Note: the PDK is modified. The flow below ran on IHP SG13G2 with a modified .lib file, in which the cells' delays, pin capacitances and power were randomly rescaled. The results are therefore not those of the original IHP SG13G2. The other PDK files (.lef, .gds, wire RC) are unchanged.

--- src/rtl/abus_grant_ctrl.sv ---
// abus_grant_ctrl: registers the grant returned by the combinational abus_rr
// arbiter, holds it for the whole bus transaction (bounded by HOLD_MAX cycles)
// and rotates the one-hot arbiter priority past the owner on release.
module abus_grant_ctrl #(
    parameter int N        = 8,
    parameter int HOLD_MAX = 16
) (
    input  logic         clk,
    input  logic         rst,
    input  logic [N-1:0] m_req,
    input  logic [N-1:0] m_last,
    output logic [N-1:0] rr_req,
    output logic [N-1:0] rr_prio,
    input  logic [N-1:0] rr_grant,
    output logic [N-1:0] m_grant,
    output logic         bus_busy,
    output logic         timeout,
    output logic         grant_err
);

    localparam int CW = $clog2(HOLD_MAX);
    localparam logic [N-1:0]  LSB1    = {{(N-1){1'b0}}, 1'b1};
    localparam logic [CW-1:0] CNT_END = CW'(HOLD_MAX - 1);
    localparam logic [CW-1:0] CNT_ONE = CW'(1);

    typedef enum logic [1:0] {
        IDLE    = 2'd0,
        GRANT   = 2'd1,
        RELEASE = 2'd2
    } state_t;

    state_t        r_state, w_state_nxt;
    logic [N-1:0]  r_grant, w_grant_nxt;
    logic [N-1:0]  r_prio, w_prio_nxt;
    logic [CW-1:0] r_cnt, w_cnt_nxt;
    logic          r_busy, w_busy_nxt;
    logic          r_tmo, w_tmo_nxt;
    logic          r_err, w_err_nxt;

    logic          w_onehot;
    logic          w_last_hit;
    logic          w_req_drop;
    logic          w_hold_end;

    // A grant is only accepted if the arbiter returned exactly one bit.
    assign w_onehot   = (rr_grant != '0) && ((rr_grant & (rr_grant - LSB1)) == '0);
    // Only the owner's bits matter; other masters' m_last/m_req are ignored.
    assign w_last_hit = |(m_last & r_grant);
    assign w_req_drop = ~|(m_req & r_grant);
    assign w_hold_end = (r_cnt == CNT_END);

    // Requests reach the arbiter only while the bus is free.
    assign rr_req    = (r_state == IDLE) ? m_req : '0;
    assign rr_prio   = r_prio;
    assign m_grant   = r_grant;
    assign bus_busy  = r_busy;
    assign timeout   = r_tmo;
    assign grant_err = r_err;

    // Next-state, grant/priority/counter updates and one-cycle pulses.
    always_comb begin
        w_state_nxt = r_state;
        w_grant_nxt = r_grant;
        w_prio_nxt  = r_prio;
        w_cnt_nxt   = r_cnt;
        w_tmo_nxt   = 1'b0;
        w_err_nxt   = 1'b0;
        case (r_state)
            IDLE: begin
                if (w_onehot) begin
                    w_grant_nxt = rr_grant;
                    w_cnt_nxt   = '0;
                    w_state_nxt = GRANT;
                end else if (rr_grant != '0) begin
                    w_err_nxt = 1'b1;
                end
            end
            GRANT: begin
                if (w_last_hit || w_req_drop || w_hold_end) begin
                    w_grant_nxt = '0;
                    // Owner becomes lowest priority: its left neighbour goes first.
                    w_prio_nxt  = {r_grant[N-2:0], r_grant[N-1]};
                    w_state_nxt = RELEASE;
                    // A normal end on the last allowed cycle is not a timeout.
                    w_tmo_nxt   = !w_last_hit && !w_req_drop;
                end else begin
                    w_cnt_nxt = r_cnt + CNT_ONE;
                end
            end
            RELEASE: w_state_nxt = IDLE;
            default: w_state_nxt = IDLE;
        endcase
        w_busy_nxt = (w_state_nxt == GRANT);
    end

    // State and registered outputs; reset abandons any transaction at once.
    always_ff @(posedge clk or posedge rst) begin
        if (rst) begin
            r_state <= IDLE;
            r_grant <= '0;
            r_prio  <= LSB1;
            r_cnt   <= '0;
            r_busy  <= 1'b0;
            r_tmo   <= 1'b0;
            r_err   <= 1'b0;
        end else begin
            r_state <= w_state_nxt;
            r_grant <= w_grant_nxt;
            r_prio  <= w_prio_nxt;
            r_cnt   <= w_cnt_nxt;
            r_busy  <= w_busy_nxt;
            r_tmo   <= w_tmo_nxt;
            r_err   <= w_err_nxt;
        end
    end

endmodule

--- config.mk ---
export PLATFORM = ihp-sg13g2
export DESIGN_NAME = abus_grant_ctrl
export DESIGN_NICKNAME = d
export VERILOG_FILES = /design/src/rtl/abus_grant_ctrl.sv
export SDC_FILE = /design/constraint.sdc
export NUM_CORES = 1
export LEC_CHECK = 0
export ABC_AREA = 1
export BUFFER_PORTS_ARGS = -buffer_cell sg13g2_buf_2
export CAP_MARGIN = 0
export CORE_UTILIZATION = 47
export CTS_BUF_LIST = sg13g2_buf_4 sg13g2_buf_8
export DETAILED_ROUTE_END_ITERATION = 6
export LIB_FILES = /design/modified/sg13g2_stdcell_typ_1p20V_25C.lib
export MAX_ROUTING_LAYER = Metal4
export PLACE_DENSITY = 0.77
export SYNTH_ARGS = -nofsm -noshare
export SYNTH_HDL_FRONTEND = slang
export SYNTH_SLANG_ARGS = --single-unit
--- constraint.sdc ---
create_clock -name clk -period 0.8 [get_ports clk]
set_input_delay 0.12 -clock clk [delete_from_list [all_inputs] [get_ports clk]]
set_output_delay 0.12 -clock clk [all_outputs]
set_load 0.02 [all_outputs]
--- ihp-sg13g2_excerpts/config.mk ---
# From ihp-sg13g2/config.mk (excerpt)
# A value set with ?= is a default, which the design's own settings replace.
export DONT_USE_CELLS += \
sg13g2_lgcp_1 \
sg13g2_sighold \
sg13g2_slgcp_1 \
sg13g2_dfrbp_2
export MIN_ROUTING_LAYER    ?= Metal2
export MAX_ROUTING_LAYER    ?= Metal5
--- ihp-sg13g2_excerpts/tech.lef ---
# From ihp-sg13g2/lef/sg13g2_tech.lef (excerpt)
LAYER Metal1
  TYPE ROUTING ;
  DIRECTION HORIZONTAL ;
  PITCH 0.42 ;
  WIDTH 0.16 ;
END Metal1
LAYER Metal2
  TYPE ROUTING ;
  DIRECTION VERTICAL ;
  PITCH 0.48 ;
  WIDTH 0.20 ;
END Metal2
LAYER Metal3
  TYPE ROUTING ;
  DIRECTION HORIZONTAL ;
  PITCH 0.42 ;
  WIDTH 0.20 ;
END Metal3
LAYER Metal4
  TYPE ROUTING ;
  DIRECTION VERTICAL ;
  PITCH 0.48 ;
  WIDTH 0.20 ;
END Metal4
LAYER Metal5
  TYPE ROUTING ;
  DIRECTION HORIZONTAL ;
  PITCH 0.42 ;
  WIDTH 0.20 ;
END Metal5
# From ihp-sg13g2/lef/sg13g2_stdcell.lef (excerpt)
SITE CoreSite
  CLASS CORE ;
  SIZE 0.48 BY 3.78 ;
END CoreSite
--- ihp-sg13g2_excerpts/setRC.tcl ---
# From ihp-sg13g2/setRC.tcl (excerpt)
# kohm/um and pF/um, for estimates until the routed wires are extracted.
set_layer_rc -layer Metal2 -resistance 2.53519E-03 -capacitance 1.69121E-04
set_layer_rc -layer Metal3 -resistance 1.54329E-03 -capacitance 1.82832E-04
set_layer_rc -layer Metal4 -resistance 6.31424E-04 -capacitance 1.66454E-04
set_layer_rc -layer Metal5 -resistance 6.84051E-04 -capacitance 8.57431E-05
set_wire_rc -signal -resistance 2.07259E-03 -capacitance 1.73072E-04
set_wire_rc -clock -resistance 2.48603E-03 -capacitance 1.44812E-04
--- ihp-sg13g2_excerpts/modified/cells.lib ---
/* modified .lib: these are not the original PDK's values */
/* An excerpt, not the whole library; the values are the modified ones that the flow read. It holds,
   for a selection of cell families, the type with the most total area after synthesis (run 1). It
   also covers part of the worst setup path after synthesis (run 1). Delay tables are given for some
   arcs of that path, cut to the rows and columns near its slews and loads. Of an arc's conditions,
   only those that set its delay on the path are kept. The other tables are samples, cut to their
   first index points. Other cells, attributes and tables are omitted. */
/* /design/modified/sg13g2_stdcell_typ_1p20V_25C.lib (modified) */
library (sg13g2_stdcell_typ_1p20V_25C) {
  delay_model : table_lookup;
  capacitive_load_unit (1,pf);
  leakage_power_unit : "1pW";
  time_unit : "1ns";
  voltage_unit : "1V";
  nom_voltage : 1.2;
  power_lut_template (POWER_7x7ds1) {
    variable_1 : input_transition_time;
    variable_2 : total_output_net_capacitance;
  }
  lu_table_template (TIMING_DELAY_7x7ds1) {
    variable_1 : input_net_transition;
    variable_2 : total_output_net_capacitance;
  }
  power_lut_template (passive_POWER_7x1ds1) {
    variable_1 : input_transition_time;
  }
  cell (sg13g2_a21oi_1) {
    area : 9.072;
    cell_leakage_power : 62.9624;
    pin (Y) {
      direction : "output";
      function : "!((A1*A2)+B1)";
      max_capacitance : 0.3;
      timing () {
        related_pin : "A1";
        timing_sense : negative_unate;
        timing_type : combinational;
        cell_rise (TIMING_DELAY_7x7ds1) {
          index_1 ("0.0186, 0.0966");
          index_2 ("0.001, 0.0234");
          values ( \
            "0.0422192, 0.160833", \
            "0.065383, 0.190046" \
          );
        }
      }
    }
    pin (A1) {
      direction : "input";
      capacitance : 0.00310434;
      rise_capacitance : 0.0030755;
      fall_capacitance : 0.00313318;
    }
    pin (A2) {
      direction : "input";
      capacitance : 0.00314097;
      rise_capacitance : 0.00318869;
      fall_capacitance : 0.00309325;
    }
    pin (B1) {
      direction : "input";
      capacitance : 0.00296464;
      rise_capacitance : 0.00303726;
      fall_capacitance : 0.00289202;
    }
  }
  cell (sg13g2_and2_1) {
    area : 9.072;
    cell_leakage_power : 78.4377;
    pin (X) {
      direction : "output";
      function : "(A*B)";
      max_capacitance : 0.3;
      timing () {
        related_pin : "B";
        timing_sense : positive_unate;
        timing_type : combinational;
        cell_rise (TIMING_DELAY_7x7ds1) {
          index_1 ("0.0186, 0.0966, 0.174");
          index_2 ("0.001, 0.0234, 0.039");
          values ( \
            "0.0425186, 0.0838242, 0.109978", \
            "0.0610692, 0.102848, 0.129036", \
            "0.073716, 0.116214, 0.142436" \
          );
        }
      }
    }
    pin (A) {
      direction : "input";
      capacitance : 0.00177979;
      rise_capacitance : 0.00178106;
      fall_capacitance : 0.00177852;
    }
    pin (B) {
      direction : "input";
      capacitance : 0.00177528;
      rise_capacitance : 0.00181265;
      fall_capacitance : 0.00173792;
    }
  }
  cell (sg13g2_buf_2) {
    area : 9.072;
    cell_leakage_power : 137.974;
    pin (X) {
      direction : "output";
      function : "A";
      max_capacitance : 0.6;
      timing () {
        related_pin : "A";
        timing_sense : positive_unate;
        timing_type : combinational;
        cell_rise (TIMING_DELAY_7x7ds1) {
          index_1 ("0.0186, 0.0966");
          index_2 ("0.001, 0.0468, 0.078");
          values ( \
            "0.0342017, 0.0769832, 0.10368", \
            "0.0570401, 0.100481, 0.127148" \
          );
        }
      }
    }
    pin (A) {
      direction : "input";
      capacitance : 0.00267165;
      rise_capacitance : 0.00271626;
      fall_capacitance : 0.00262703;
    }
  }
  cell (sg13g2_dfrbpq_1) {
    area : 48.9888;
    cell_leakage_power : 285.889;
    pin (Q) {
      direction : "output";
      function : "IQ";
      max_capacitance : 0.3;
      timing () {
        related_pin : "CLK";
        timing_sense : non_unate;
        timing_type : rising_edge;
        cell_fall (TIMING_DELAY_7x7ds1) {
          index_1 ("0.0186, 0.0966");
          index_2 ("0.001, 0.0234, 0.039, 0.0648");
          values ( \
            "0.123428, 0.167294, 0.194985, 0.240687", \
            "0.153515, 0.197482, 0.225282, 0.270961" \
          );
        }
      }
    }
    pin (CLK) {
      direction : "input";
      capacitance : 0.00191108;
      rise_capacitance : 0.00204885;
      fall_capacitance : 0.00175034;
      internal_power () {
        rise_power (passive_POWER_7x1ds1) {
          index_1 ("0.0186, 0.0966, 0.174");
          values ( \
            "0.00784323, 0.00756895, 0.0075877" \
          );
        }
      }
    }
    pin (D) {
      direction : "input";
      capacitance : 0.000979538;
      rise_capacitance : 0.000972576;
      fall_capacitance : 0.000986507;
    }
    pin (RESET_B) {
      direction : "input";
      capacitance : 0.0035098;
      rise_capacitance : 0.00351665;
      fall_capacitance : 0.00350408;
    }
    ff (IQ,IQN) {
      clear : "RESET_B'";
      clocked_on : "CLK";
      next_state : "D";
    }
  }
  cell (sg13g2_inv_1) {
    area : 5.4432;
    cell_leakage_power : 44.1022;
    pin (Y) {
      direction : "output";
      function : "!(A)";
      max_capacitance : 0.3;
      timing () {
        related_pin : "A";
        timing_sense : negative_unate;
        timing_type : combinational;
        cell_rise (TIMING_DELAY_7x7ds1) {
          index_1 ("0.0186, 0.0966");
          index_2 ("0.001, 0.0234");
          values ( \
            "0.0191252, 0.0789541", \
            "0.0370451, 0.118462" \
          );
        }
      }
    }
    pin (A) {
      direction : "input";
      capacitance : 0.00263805;
      rise_capacitance : 0.00268566;
      fall_capacitance : 0.00259045;
    }
  }
  cell (sg13g2_nand2_1) {
    area : 7.2576;
    cell_leakage_power : 31.6858;
    pin (Y) {
      direction : "output";
      function : "!(A*B)";
      max_capacitance : 0.3;
      timing () {
        related_pin : "B";
        timing_sense : negative_unate;
        timing_type : combinational;
        cell_fall (TIMING_DELAY_7x7ds1) {
          index_1 ("0.0186, 0.0966");
          index_2 ("0.001, 0.0234, 0.039");
          values ( \
            "0.0336585, 0.123048, 0.184185", \
            "0.0573066, 0.158458, 0.220347" \
          );
        }
      }
      internal_power () {
        related_pin : "B";
        rise_power (POWER_7x7ds1) {
          index_1 ("0.0186, 0.0966");
          index_2 ("0.001, 0.0234, 0.039");
          values ( \
            "0.00184142, 0.0019807, 0.0019574", \
            "0.00169741, 0.0018522, 0.0018571" \
          );
        }
      }
    }
    pin (A) {
      direction : "input";
      capacitance : 0.00274163;
      rise_capacitance : 0.00278126;
      fall_capacitance : 0.00270201;
    }
    pin (B) {
      direction : "input";
      capacitance : 0.00282921;
      rise_capacitance : 0.00294123;
      fall_capacitance : 0.00271719;
    }
  }
  cell (sg13g2_nor2_1) {
    area : 7.2576;
    cell_leakage_power : 55.5587;
    pin (Y) {
      direction : "output";
      function : "!(A+B)";
      max_capacitance : 0.3;
      timing () {
        related_pin : "A";
        timing_sense : negative_unate;
        timing_type : combinational;
        cell_rise (TIMING_DELAY_7x7ds1) {
          index_1 ("0.0186, 0.0966");
          index_2 ("0.001, 0.0234");
          values ( \
            "0.0457232, 0.18848", \
            "0.0715156, 0.222404" \
          );
        }
      }
    }
    pin (A) {
      direction : "input";
      capacitance : 0.0022197;
      rise_capacitance : 0.00219889;
      fall_capacitance : 0.0022405;
    }
    pin (B) {
      direction : "input";
      capacitance : 0.00213091;
      rise_capacitance : 0.00218472;
      fall_capacitance : 0.0020771;
    }
  }
  cell (sg13g2_o21ai_1) {
    area : 9.072;
    cell_leakage_power : 70.9184;
    pin (Y) {
      direction : "output";
      function : "!((A1+A2)*B1)";
      max_capacitance : 0.3;
      timing () {
        related_pin : "B1";
        timing_sense : negative_unate;
        timing_type : combinational;
        when : "(!A1 * A2)";
        cell_fall (TIMING_DELAY_7x7ds1) {
          index_1 ("0.0186, 0.0966, 0.174");
          index_2 ("0.001, 0.0234");
          values ( \
            "0.0180142, 0.0739984", \
            "0.030278, 0.0972939", \
            "0.0367903, 0.117208" \
          );
        }
      }
      internal_power () {
        related_pin : "B1";
        rise_power (POWER_7x7ds1) {
          index_1 ("0.0186, 0.0966, 0.174");
          index_2 ("0.001, 0.0234, 0.039");
          values ( \
            "0.00126008, 0.0016422, 0.00163653", \
            "0.00114597, 0.00146658, 0.00149558", \
            "0.00125629, 0.00135895, 0.00146041" \
          );
        }
      }
    }
    pin (A1) {
      direction : "input";
      capacitance : 0.00269724;
      rise_capacitance : 0.00277134;
      fall_capacitance : 0.00262314;
    }
    pin (A2) {
      direction : "input";
      capacitance : 0.00267248;
      rise_capacitance : 0.00282203;
      fall_capacitance : 0.00252293;
    }
    pin (B1) {
      direction : "input";
      capacitance : 0.0025677;
      rise_capacitance : 0.0026397;
      fall_capacitance : 0.00249571;
    }
  }
}
The following results are with the modified .lib, not the original.
The excerpt's cells in the synthesized netlist (run 1)
- cells by type (cell type ; count ; total area (um^2)):
    dfrbpq_1 ; 24 ; 1175.7
    o21ai_1 ; 34 ; 308.4
    nand2_1 ; 37 ; 268.5
    inv_1 ; 26 ; 141.5
    and2_1 ; 15 ; 136.1
    nor2_1 ; 9 ; 65.3
    buf_2 ; 3 ; 27.2
    a21oi_1 ; 2 ; 18.1
    types not in the excerpt (8) ; 11 ; 121.6
    all cells ; 161 ; 2262.6

Cell delays on the worst setup path before layout (run 1)
OpenSTA, ideal clock, no wires.
- path kind: register to register
- clock arrival at the launching flip-flop: 0.0000 ns
- arc by arc (cell type ; timing arc ; edges ; slew at the input (ns) ; output load (pF) ; cell delay (ns) ; output arrival (ns)):
    dfrbpq_1 ; CLK to Q ; rise to fall ; 0.0000 ; 0.0257 ; 0.1642 ; 0.1642
    inv_1 ; A to Y ; fall to rise ; 0.0684 ; 0.0083 ; 0.0546 ; 0.2187
    o21ai_1 ; A1 to Y ; rise to fall ; 0.0470 ; 0.0022 ; 0.0363 ; 0.2551
    nor2_1 ; A to Y ; fall to rise ; 0.0217 ; 0.0018 ; 0.0519 ; 0.3070
    and2_1 ; B to X ; rise to rise ; 0.0375 ; 0.0059 ; 0.0561 ; 0.3631
    nand2_1 ; B to Y ; rise to fall ; 0.0229 ; 0.0048 ; 0.0501 ; 0.4132
    o21ai_1 ; A2 to Y ; fall to rise ; 0.0405 ; 0.0027 ; 0.0466 ; 0.4598
    buf_2 ; A to X ; rise to rise ; 0.0395 ; 0.0276 ; 0.0653 ; 0.5250
    o21ai_1 ; B1 to Y ; rise to fall ; 0.0410 ; 0.0023 ; 0.0249 ; 0.5499
    buf_1 ; A to X ; fall to fall ; 0.0236 ; 0.0202 ; 0.0623 ; 0.6123
    o21ai_1 ; A2 to Y ; fall to rise ; 0.0430 ; 0.0010 ; 0.0398 ; 0.6521
- arrival time: 0.6521 ns
- required time: 0.7049 ns
- path slack: 0.0528 ns

The following results are with the modified .lib, not the original.
==> flow_metrics.env, run 1 <==
export IMPL_die_y_um=104
export IMPL_fin_tns_setup_ns=0
export IMPL_final_cell_area_sq_um=3170
export IMPL_post_route_period_util=0.964
export IMPL_start_kind="flop"
export IMPL_yosys_cell_types_count=16
export IMPL_yosysWarnings=1
export IMPL_drive_above_1_share=0.345
export IMPL_first_global_vias=1311
export IMPL_synth_top_area_frac=0.520
export IMPL_rsz0062_at_grt="yes"
export IMPL_nWellTaps=0
export IMPL_wl_per_cell_um=21.5
export IMPL_status="finished clean"
export IMPL_cts_buffer_depth=2
export IMPL_slew_headroom=0.944
export IMPL_die_area_sq_um=10900
export IMPL_maxCapViolations=0
export IMPL_crit_chain="nand2_1 -> nand2_1 -> nor2_2 -> nand2_2 -> nand2_2 -> o21ai_1 -> buf_2 -> buf_8 -> buf_8 -> o21ai_1"
export IMPL_vias=1331
export IMPL_skew_ns=0.00395
export IMPL_ys_top_cells_by_area="dfrbpq_1 52%, o21ai_1 14%, nand2_1 12%"
export IMPL_r2r_end="rr_prio[3]$_DFFE_PP0P_"
export IMPL_path_class="reg -> reg"
export IMPL_worst_setup_path_startpoint="m_grant[4]$_DFFE_PP0P_"
export IMPL_hold_path_class="in -> reg"
export IMPL_syn_inst=161
export IMPL_period_needed_ns=0.772
export IMPL_path_buf_inv=3
export IMPL_hold_slack_ns=0.128
export IMPL_dpl_cell_count=236
export IMPL_rows=17
export IMPL_crit_path_end="rr_prio[3]$_DFFE_PP0P_"
export IMPL_synth_simple_area_share=0.258
export IMPL_drc=0
export IMPL_coreArea_sq_um=4440
export IMPL_dp_hpwl_um=4480
export IMPL_place_ws_ns=-0.0905
export IMPL_muxShareOfSynthArea=0
export IMPL_final_antenna_net_count=0
export IMPL_drv_fanout=0
export IMPL_htree_levels=2
export IMPL_syn_cell_area_sq_um=2260
export IMPL_synth_comb_area_leader="simple AND/OR/NAND/NOR gates"
export IMPL_first_iter_violations=96
export IMPL_p_per_area_nw_per_um2=962
export IMPL_syn_to_final_growth_pct=40.1
export IMPL_numPortBuffers=52
export IMPL_finalWirelength_um=5350
export IMPL_gp_congestion=0.667
export IMPL_final_cell_mix="57 x buf_2, 34 x o21ai_1, 29 x nand2_1"
export IMPL_reg2reg_slack_ns=0.03
export IMPL_cts_buffers=5
export IMPL_overflow=0
export IMPL_synth_xor_xnor_area_share=0
export IMPL_vdd_ir_drop_max_mv=8.32
export IMPL_root_buffer="buf_4"
export IMPL_cts_clk_slew_worst_paths_ns=0.02
export IMPL_cts_sinks=24
export IMPL_syn_avg_cell_area_sq_um=14.1
export IMPL_vias_per_cell=5.35
export IMPL_ctsHoldBuffers=0
export IMPL_io_pin_count=53
export IMPL_arrival_ns=0.78
export IMPL_final_hold_violation_count=0
export IMPL_ys_seq_area_frac=0.520
export IMPL_crit_required_ns=0.81
export IMPL_layout_commonest_cell="buf_2"
export IMPL_max_stage_delay_ns=0.15
export IMPL_grt_max_degree=9
export IMPL_cpLargestDelayFamily="simple AND/OR/NAND/NOR gates"
export IMPL_grt_pass1_wl_um=8340
export IMPL_die_width_um=104
export IMPL_fin_ws_ns=0.0284
export IMPL_clock_latency_ns=0.11
export IMPL_synth_nets=187
export IMPL_crit_path_end_kind="flop"
export IMPL_r2r_start="m_grant[4]$_DFFE_PP0P_"
export IMPL_antenna_found_initial=0
export IMPL_synth_top_area_cell="dfrbpq_1"
export IMPL_final_max_slew_viol_count=0
export IMPL_start_util=0.509
export IMPL_grt_use_total=0.0970
export IMPL_power_total_mw=3.05
export IMPL_nFillCells=211
export IMPL_synth_seq_cells=24
export IMPL_synth_compound_area_share=0.144
export IMPL_fin_cells=249
export IMPL_nets=277
export IMPL_cp_slowest_cell="dfrbpq_1"
export IMPL_final_core_util=0.714
export IMPL_tightest_slew_ns=0.141
export IMPL_first_pass_iters=4
export IMPL_setup_violations=0
export IMPL_r2r_cells=10
export IMPL_cp_depth=10
export IMPL_crit_path_max_fanout=8
export IMPL_max_freq_mhz=1300
export IMPL_num_antenna_cells=0
export IMPL_tritoncts="done"
export IMPL_place_area_sq_um=2940
export IMPL_p_leak_nw=61.5
how the worst min path moves through the flow:
stage	startpoint	to	slack (ns)	cells past startpoint
after floorplan	rr_grant[0]	m_grant[0]$_DFFE_PP0P_	0.19	2
after global placement	rr_prio[0]$_DFFE_PP1P_	rr_prio[0]$_DFFE_PP1P_	0.21	2
after detailed placement	rr_prio[1]$_DFFE_PP0P_	rr_prio[1]$_DFFE_PP0P_	0.21	2
after CTS	rr_grant[6]	m_grant[6]$_DFFE_PP0P_	0.13	3
after global routing	rr_grant[6]	m_grant[6]$_DFFE_PP0P_	0.13	3
final	rr_grant[6]	m_grant[6]$_DFFE_PP0P_	0.13	3
worst reg2reg max path, delay by kind of cell (launching register included):
kind | cells | stage delay [ns]
buffers and inverters | 3 | 0.15
and+or+nand+nor | 5 | 0.29
DFF | 1 | 0.15
AOI/OAI and AO/OA | 2 | 0.09
cells in the mapped netlist:
| cell type | instances |
|---|---|
| nand2b_1 | 1 |
| nor2_1 | 9 |
| buf_1 | 1 |
| inv_1 | 26 |
| nand4_1 | 1 |
| nand3_1 | 1 |
| and2_1 | 15 |
| dfrbpq_1 | 24 |
| nor2b_1 | 1 |
| o21ai_1 | 34 |
| and3_1 | 3 |
| buf_2 | 3 |
| nor2_2 | 2 |
| nor3_2 | 1 |
| nand2_1 | 37 |
| a21oi_1 | 2 |
cell type report:
class,instances,area (sq um),area share
Inverter,26,147,0.0464
Sequential cell,24,1180,0.372
Timing Repair Buffer,87,820,0.259
Clock buffer,5,72.6,0.0229
Multi-Input combinational cell,107,951,0.300
layer usage:
layer   vias up  wire length (um)  GRT usage
Metal1      705                 -          -
Metal2      575              2870      0.183
Metal3       51              2300      0.105
Metal4        0               173          0
Metal5        -                 0          -
cells by family (layout without fill, tap and decap cells):
group	count (synthesis)	after routing
AND/OR/NAND/NOR	71	71
buffers and inverters	30	118
flip-flops	24	24
AO/OA/AOI/OAI	36	36
state kept, by name, indices dropped and copies added (netlist names):
| name | count |
|---|---|
| m_grant | 8 |
| rr_prio | 8 |
| r_cnt | 4 |
| bus_busy | 1 |
| grant_err | 1 |
| r_state | 1 |
| timeout | 1 |
report_power, final:
part           switching (mW)  internal, mW
registers               0.162          1.53
logic                   0.615         0.371
clock network           0.205         0.166
total                   0.982          2.07
timing repair:
action / CTS / global route
pin swaps: 0 / 4
endpoints found under the setup margin: 4 / 26
resized for setup: 2 / 19
setup buffers: 0 / 8
Power figures use the tool's default switching activity.
==> run 2, diff against run 1 <==
- RECOVER_POWER: default -> 100
- TNS_END_PERCENT: default -> 1
The following results are with the modified .lib, not the original.
==> run 2 against run 1 <==
Against the previous run:
- non-clock buffer count fell by 6
- fmax fell by 2.5%
- utilization fell by 2.8 points
- clock skew barely moved
- wire length fell by 2.4%
- clock power barely moved
- clock-buffer cell count did not move
- critical path depth did not move
- sequential share of layout area rose by 1.5 points
- worst hold slack got worse by 0.0015 ns
- die area did not move
- sequential cell count did not move
==> flow_metrics.env, run 2 (synthesized netlist as in run 1, its figures left out) <==
export IMPL_first_pass_iters=4
export IMPL_drive_above_1_share=0.280
export IMPL_cts_clk_slew_worst_paths_ns=0.02
export IMPL_reg2reg_slack_ns=0.03
export IMPL_arrival_ns=0.80
export IMPL_max_stage_delay_ns=0.15
export IMPL_nWellTaps=0
export IMPL_final_cell_mix="44 x buf_2, 34 x o21ai_1, 34 x buf_1"
export IMPL_ctsHoldBuffers=0
export IMPL_path_class="in -> reg"
export IMPL_drv_fanout=0
export IMPL_coreArea_sq_um=4440
export IMPL_p_per_area_nw_per_um2=988
export IMPL_start_kind="primary input"
export IMPL_p_leak_nw=64.0
export IMPL_die_width_um=104
export IMPL_wl_per_cell_um=21.5
export IMPL_vias=1275
export IMPL_die_y_um=104
export IMPL_hold_slack_ns=0.127
export IMPL_tightest_slew_ns=0.150
export IMPL_cts_buffers=5
export IMPL_status="finished clean"
export IMPL_dp_hpwl_um=4480
export IMPL_syn_to_final_growth_pct=34.6
export IMPL_final_max_slew_viol_count=0
export IMPL_hold_path_class="in -> reg"
export IMPL_crit_path_end_kind="flop"
export IMPL_cp_slowest_cell="nor2_2"
export IMPL_grt_pass1_wl_um=8340
export IMPL_worst_setup_path_startpoint="rr_grant[1]"
export IMPL_max_freq_mhz=1260
export IMPL_drc=0
export IMPL_maxCapViolations=0
export IMPL_rsz0062_at_grt="yes"
export IMPL_antenna_found_initial=0
export IMPL_rows=17
export IMPL_die_area_sq_um=10900
export IMPL_first_iter_violations=95
export IMPL_slew_headroom=0.940
export IMPL_final_antenna_net_count=0
export IMPL_htree_levels=2
export IMPL_start_util=0.509
export IMPL_crit_top_cell="o21ai_1"
export IMPL_final_cell_area_sq_um=3040
export IMPL_first_global_vias=1311
export IMPL_fin_tns_setup_ns=0
export IMPL_io_pin_count=53
export IMPL_crit_path_max_fanout=8
export IMPL_overflow=0
export IMPL_gp_congestion=0.667
export IMPL_r2r_start="m_grant[5]$_DFFE_PP0P_"
export IMPL_nets=271
export IMPL_period_needed_ns=0.792
export IMPL_clock_latency_ns=0.11
export IMPL_tritoncts="done"
export IMPL_root_buffer="buf_4"
export IMPL_skew_ns=0.00405
export IMPL_place_ws_ns=-0.0905
export IMPL_vdd_ir_drop_max_mv=9.31
export IMPL_setup_violations=0
export IMPL_grt_use_total=0.0970
export IMPL_finalWirelength_um=5220
export IMPL_grt_max_degree=9
export IMPL_layout_commonest_cell="buf_2"
export IMPL_r2r_end="rr_prio[0]$_DFFE_PP1P_"
export IMPL_num_antenna_cells=0
export IMPL_fin_ws_ns=0.00838
export IMPL_r2r_cells=10
export IMPL_crit_required_ns=0.81
export IMPL_crit_chain="buf_2 -> nor2_2 -> nand3_1 -> buf_2 -> o21ai_1 -> and3_1 -> o21ai_1 -> nor2_2 -> nand2_1 -> o21ai_1"
export IMPL_cts_buffer_depth=2
export IMPL_final_hold_violation_count=0
export IMPL_post_route_period_util=0.990
export IMPL_place_area_sq_um=2940
export IMPL_crit_path_end="m_grant[4]$_DFFE_PP0P_"
export IMPL_numPortBuffers=52
export IMPL_vias_per_cell=5.25
export IMPL_cts_sinks=24
==> run 2: changes by cell type in the layout (fill, tap and decap cells not counted), sizes merged <==
cell,change
buf,-6
==> run 2: worst min-delay path by stage <==
stage | cells after the start | endpoint | start
after global placement | 2 | rr_prio[0]$_DFFE_PP1P_ | rr_prio[0]$_DFFE_PP1P_
after floorplan | 2 | m_grant[0]$_DFFE_PP0P_ | rr_grant[0]
final | 3 | m_grant[6]$_DFFE_PP0P_ | rr_grant[6]
after global routing | 3 | m_grant[6]$_DFFE_PP0P_ | rr_grant[6]
after detailed placement | 2 | rr_prio[1]$_DFFE_PP0P_ | rr_prio[1]$_DFFE_PP0P_
after CTS | 3 | m_grant[6]$_DFFE_PP0P_ | rr_grant[6]
==> run 2: what timing repair did <==
item,4_1_cts,5_1_grt
setup buffers,0,2
gates cloned,0,0
endpoints found under the setup margin,4,26
gates resized for setup,2,12
pin swaps,0,3
==> run 2: metrics by stage <==
| step | instances | power, mW | util |
|---|---|---|---|
| 2_1_floorplan | 161 | 2.17 | - |
| 3_3_place_gp | 236 | 2.58 | 0.662 |
| 3_5_place_dp | 236 | 2.63 | 0.662 |
| 4_1_cts | 241 | 3.01 | 0.680 |
| 5_1_grt | 243 | 3.21 | 0.685 |
| 6_report | 243 | 3.01 | 0.685 |
==> run 2: power by group <==
part	switching [mW]	internal [mW]
clock	0.204	0.166
sequential	0.159	1.53
combinational	0.606	0.341
total	0.969	2.04
==> run 2: critical path, delay by kind of cell <==
family / cells / cell delay (ns)
AO/OA/AOI/OAI: 3 / 0.13
AND/OR/NAND/NOR: 5 / 0.46
buffers and inverters: 2 / 0.10
==> run 2: layout make-up <==
| cell class | instances | area, sq um |
|---|---|---|
| multi-input combinational | 107 | 936 |
| sequential | 24 | 1180 |
| timing repair buffer | 81 | 708 |
| fill | 221 | 1400 |
| clock buffer | 5 | 72.6 |
| inverter | 26 | 149 |
==> run 2: routing by layer <==
| layer | global-route usage | vias to the layer above | routed length (um) |
|---|---|---|---|
| Metal3 | 0.105 | 38 | 2250 |
| Metal2 | 0.183 | 545 | 2790 |
| Metal1 | - | 692 | - |
| Metal5 | - | - | 0 |
| Metal4 | 0 | 0 | 171 |
==> run 3, diff against run 2 <==
- clock period: 0.8 -> 1 ns (I/O delays scaled with it)
The following results are with the modified .lib, not the original.
==> run 3 against run 2 <==
Against the previous run:
- via count fell by 4.0%
- global-route usage down 0.46 points
- combinational power fell by 29%
- clock skew shrank 0.0015 ns
- cell count is 7.8% lower
- total power shrank 23%
- clock power is 20% lower
- worst hold slack improved by 0.033 ns
- utilization shrank 5.7 points
- critical endpoint is now r_cnt[1]$_DFFE_PP0P_
- highest routed layer unchanged
==> flow_metrics.env, run 3 (synthesized netlist as in run 1, its figures left out) <==
export IMPL_status="finished clean"
export IMPL_vias_per_cell=5.46
export IMPL_slew_headroom=0.921
export IMPL_start_kind="primary input"
export IMPL_worst_setup_path_startpoint="rr_grant[0]"
export IMPL_cts_resized=0
export IMPL_grt_max_degree=9
export IMPL_post_cts_setup_buffer_count=0
export IMPL_drc=0
export IMPL_nets=252
export IMPL_grt_pass1_wl_um=7790
export IMPL_num_antenna_cells=0
export IMPL_start_util=0.509
export IMPL_nWellTaps=0
export IMPL_maxCapViolations=0
export IMPL_post_route_period_util=0.897
export IMPL_cts_clk_slew_worst_paths_ns=0.02
export IMPL_crit_path_max_fanout=8
export IMPL_antenna_found_initial=0
export IMPL_drv_fanout=0
export IMPL_crit_required_ns=1.01
export IMPL_p_leak_nw=65.8
export IMPL_max_freq_mhz=1110
export IMPL_drive_above_1_share=0.147
export IMPL_place_ws_ns=0.0505
export IMPL_numPortBuffers=52
export IMPL_final_cell_mix="37 x nand2_1, 36 x buf_1, 34 x o21ai_1"
export IMPL_die_area_sq_um=10900
export IMPL_p_per_area_nw_per_um2=825
export IMPL_cts_buffer_depth=2
export IMPL_root_buffer="buf_4"
export IMPL_fin_ws_ns=0.103
export IMPL_first_iter_violations=61
export IMPL_tritoncts="done"
export IMPL_gp_congestion=0.664
export IMPL_die_width_um=104
export IMPL_cts_buffers=5
export IMPL_hold_path_class="in -> reg"
export IMPL_first_pass_iters=4
export IMPL_first_global_vias=1193
export IMPL_cts_sinks=24
export IMPL_crit_path_end_kind="flop"
export IMPL_io_pin_count=53
export IMPL_dpl_cell_count=219
export IMPL_finalWirelength_um=4970
export IMPL_arrival_ns=0.91
export IMPL_final_max_slew_viol_count=0
export IMPL_grt_use_total=0.0924
export IMPL_wl_per_cell_um=22.2
export IMPL_setup_violations=0
export IMPL_rsz0062_at_grt="no"
export IMPL_path_class="in -> reg"
export IMPL_coreArea_sq_um=4440
export IMPL_final_hold_violation_count=0
export IMPL_fin_cells=224
export IMPL_layout_commonest_cell="nand2_1"
export IMPL_htree_levels=2
export IMPL_vias=1224
export IMPL_nFillCells=262
export IMPL_dp_hpwl_um=4310
export IMPL_die_y_um=104
export IMPL_ctsHoldBuffers=0
export IMPL_r2r_start="r_cnt[0]$_DFFE_PP0P_"
export IMPL_rows=17
export IMPL_fin_tns_setup_ns=0
export IMPL_tightest_slew_ns=0.198
export IMPL_clock_latency_ns=0.11
export IMPL_multiInputGateArea_sq_um=904
export IMPL_vdd_ir_drop_max_mv=9.18
export IMPL_final_antenna_net_count=0
export IMPL_period_needed_ns=0.897
export IMPL_hp_start="rr_grant[6]"
export IMPL_skew_ns=0.00254
export IMPL_syn_to_final_growth_pct=23.3
export IMPL_overflow=0
export IMPL_regArea_sq_um=1180
run 3: cell count changes in the layout (fill, tap and decap cells not counted):
cell | previous run | this run
buf_2 | 44 | 26
inv_1 | 22 | 26
inv_2 | 4 | 0
nand2_1 | 33 | 37
nand2_2 | 4 | 0
nor2_1 | 6 | 9
nor2_2 | 5 | 2
buf_1 | 34 | 36
buf_8 | 2 | 0
dfrbpq_1 | 22 | 24
dfrbpq_2 | 2 | 0
buf_4 | 6 | 5
nor3_1 | 0 | 1
nor3_2 | 1 | 0
run 3: layout make-up:
class | count | share of cell area
Sequential cell | 24 | 0.421
Multi-Input combinational cell | 107 | 0.324
Timing Repair Buffer | 62 | 0.178
Inverter | 26 | 0.0507
Clock buffer | 5 | 0.0260
run 3: critical path, stage by stage:
cell and delay (ns):
buf_1 0.05, nor2_2 0.07, nand3_1 0.11, nor3_1 0.16, o21ai_1 0.09, o21ai_1 0.17, nand2_1 0.08, o21ai_1 0.03
run 3: path summary, 6_finish.rpt:
kind | end | slack [ns] | cells after the start
min in group asynchronous | r_cnt[3]$_DFFE_PP0P_ | 0.24 | 2
max reg2reg | rr_prio[5]$_DFFE_PP0P_ | 0.14 | 10
max | r_cnt[1]$_DFFE_PP0P_ | 0.10 | 8
min | m_grant[6]$_DFFE_PP0P_ | 0.16 | 3
max in group asynchronous | rr_prio[7]$_DFFE_PP0P_ | 0.62 | 3
min reg2reg | rr_prio[7]$_DFFE_PP0P_ | 0.22 | 2
run 3: layer usage:
metal	GRT usage	wire, um	vias up
Metal1	-	-	653
Metal2	0.175	2660	537
Metal3	0.100	2190	34
Metal4	0	121	0
Metal5	-	0	-
run 3: where the power goes:
| part | internal, mW | total (mW) | switching [mW] |
|---|---|---|---|
| sequential | 1.22 | 1.34 | 0.117 |
| clock | 0.132 | 0.295 | 0.162 |
| combinational | 0.218 | 0.668 | 0.450 |
run 3: stage by stage:
stage | util | power, mW | hold WS, ns | cell area [sq um]
final | 0.628 | 2.30 | 0.160 | 2790
after global routing | 0.628 | 2.46 | 0.161 | 2790
after CTS | 0.641 | 2.37 | 0.155 | 2850
after detailed placement | 0.625 | 2.06 | 0.213 | 2780
after global placement | 0.625 | 2.04 | 0.210 | 2780
after floorplan | - | 1.74 | 0.203 | 2260
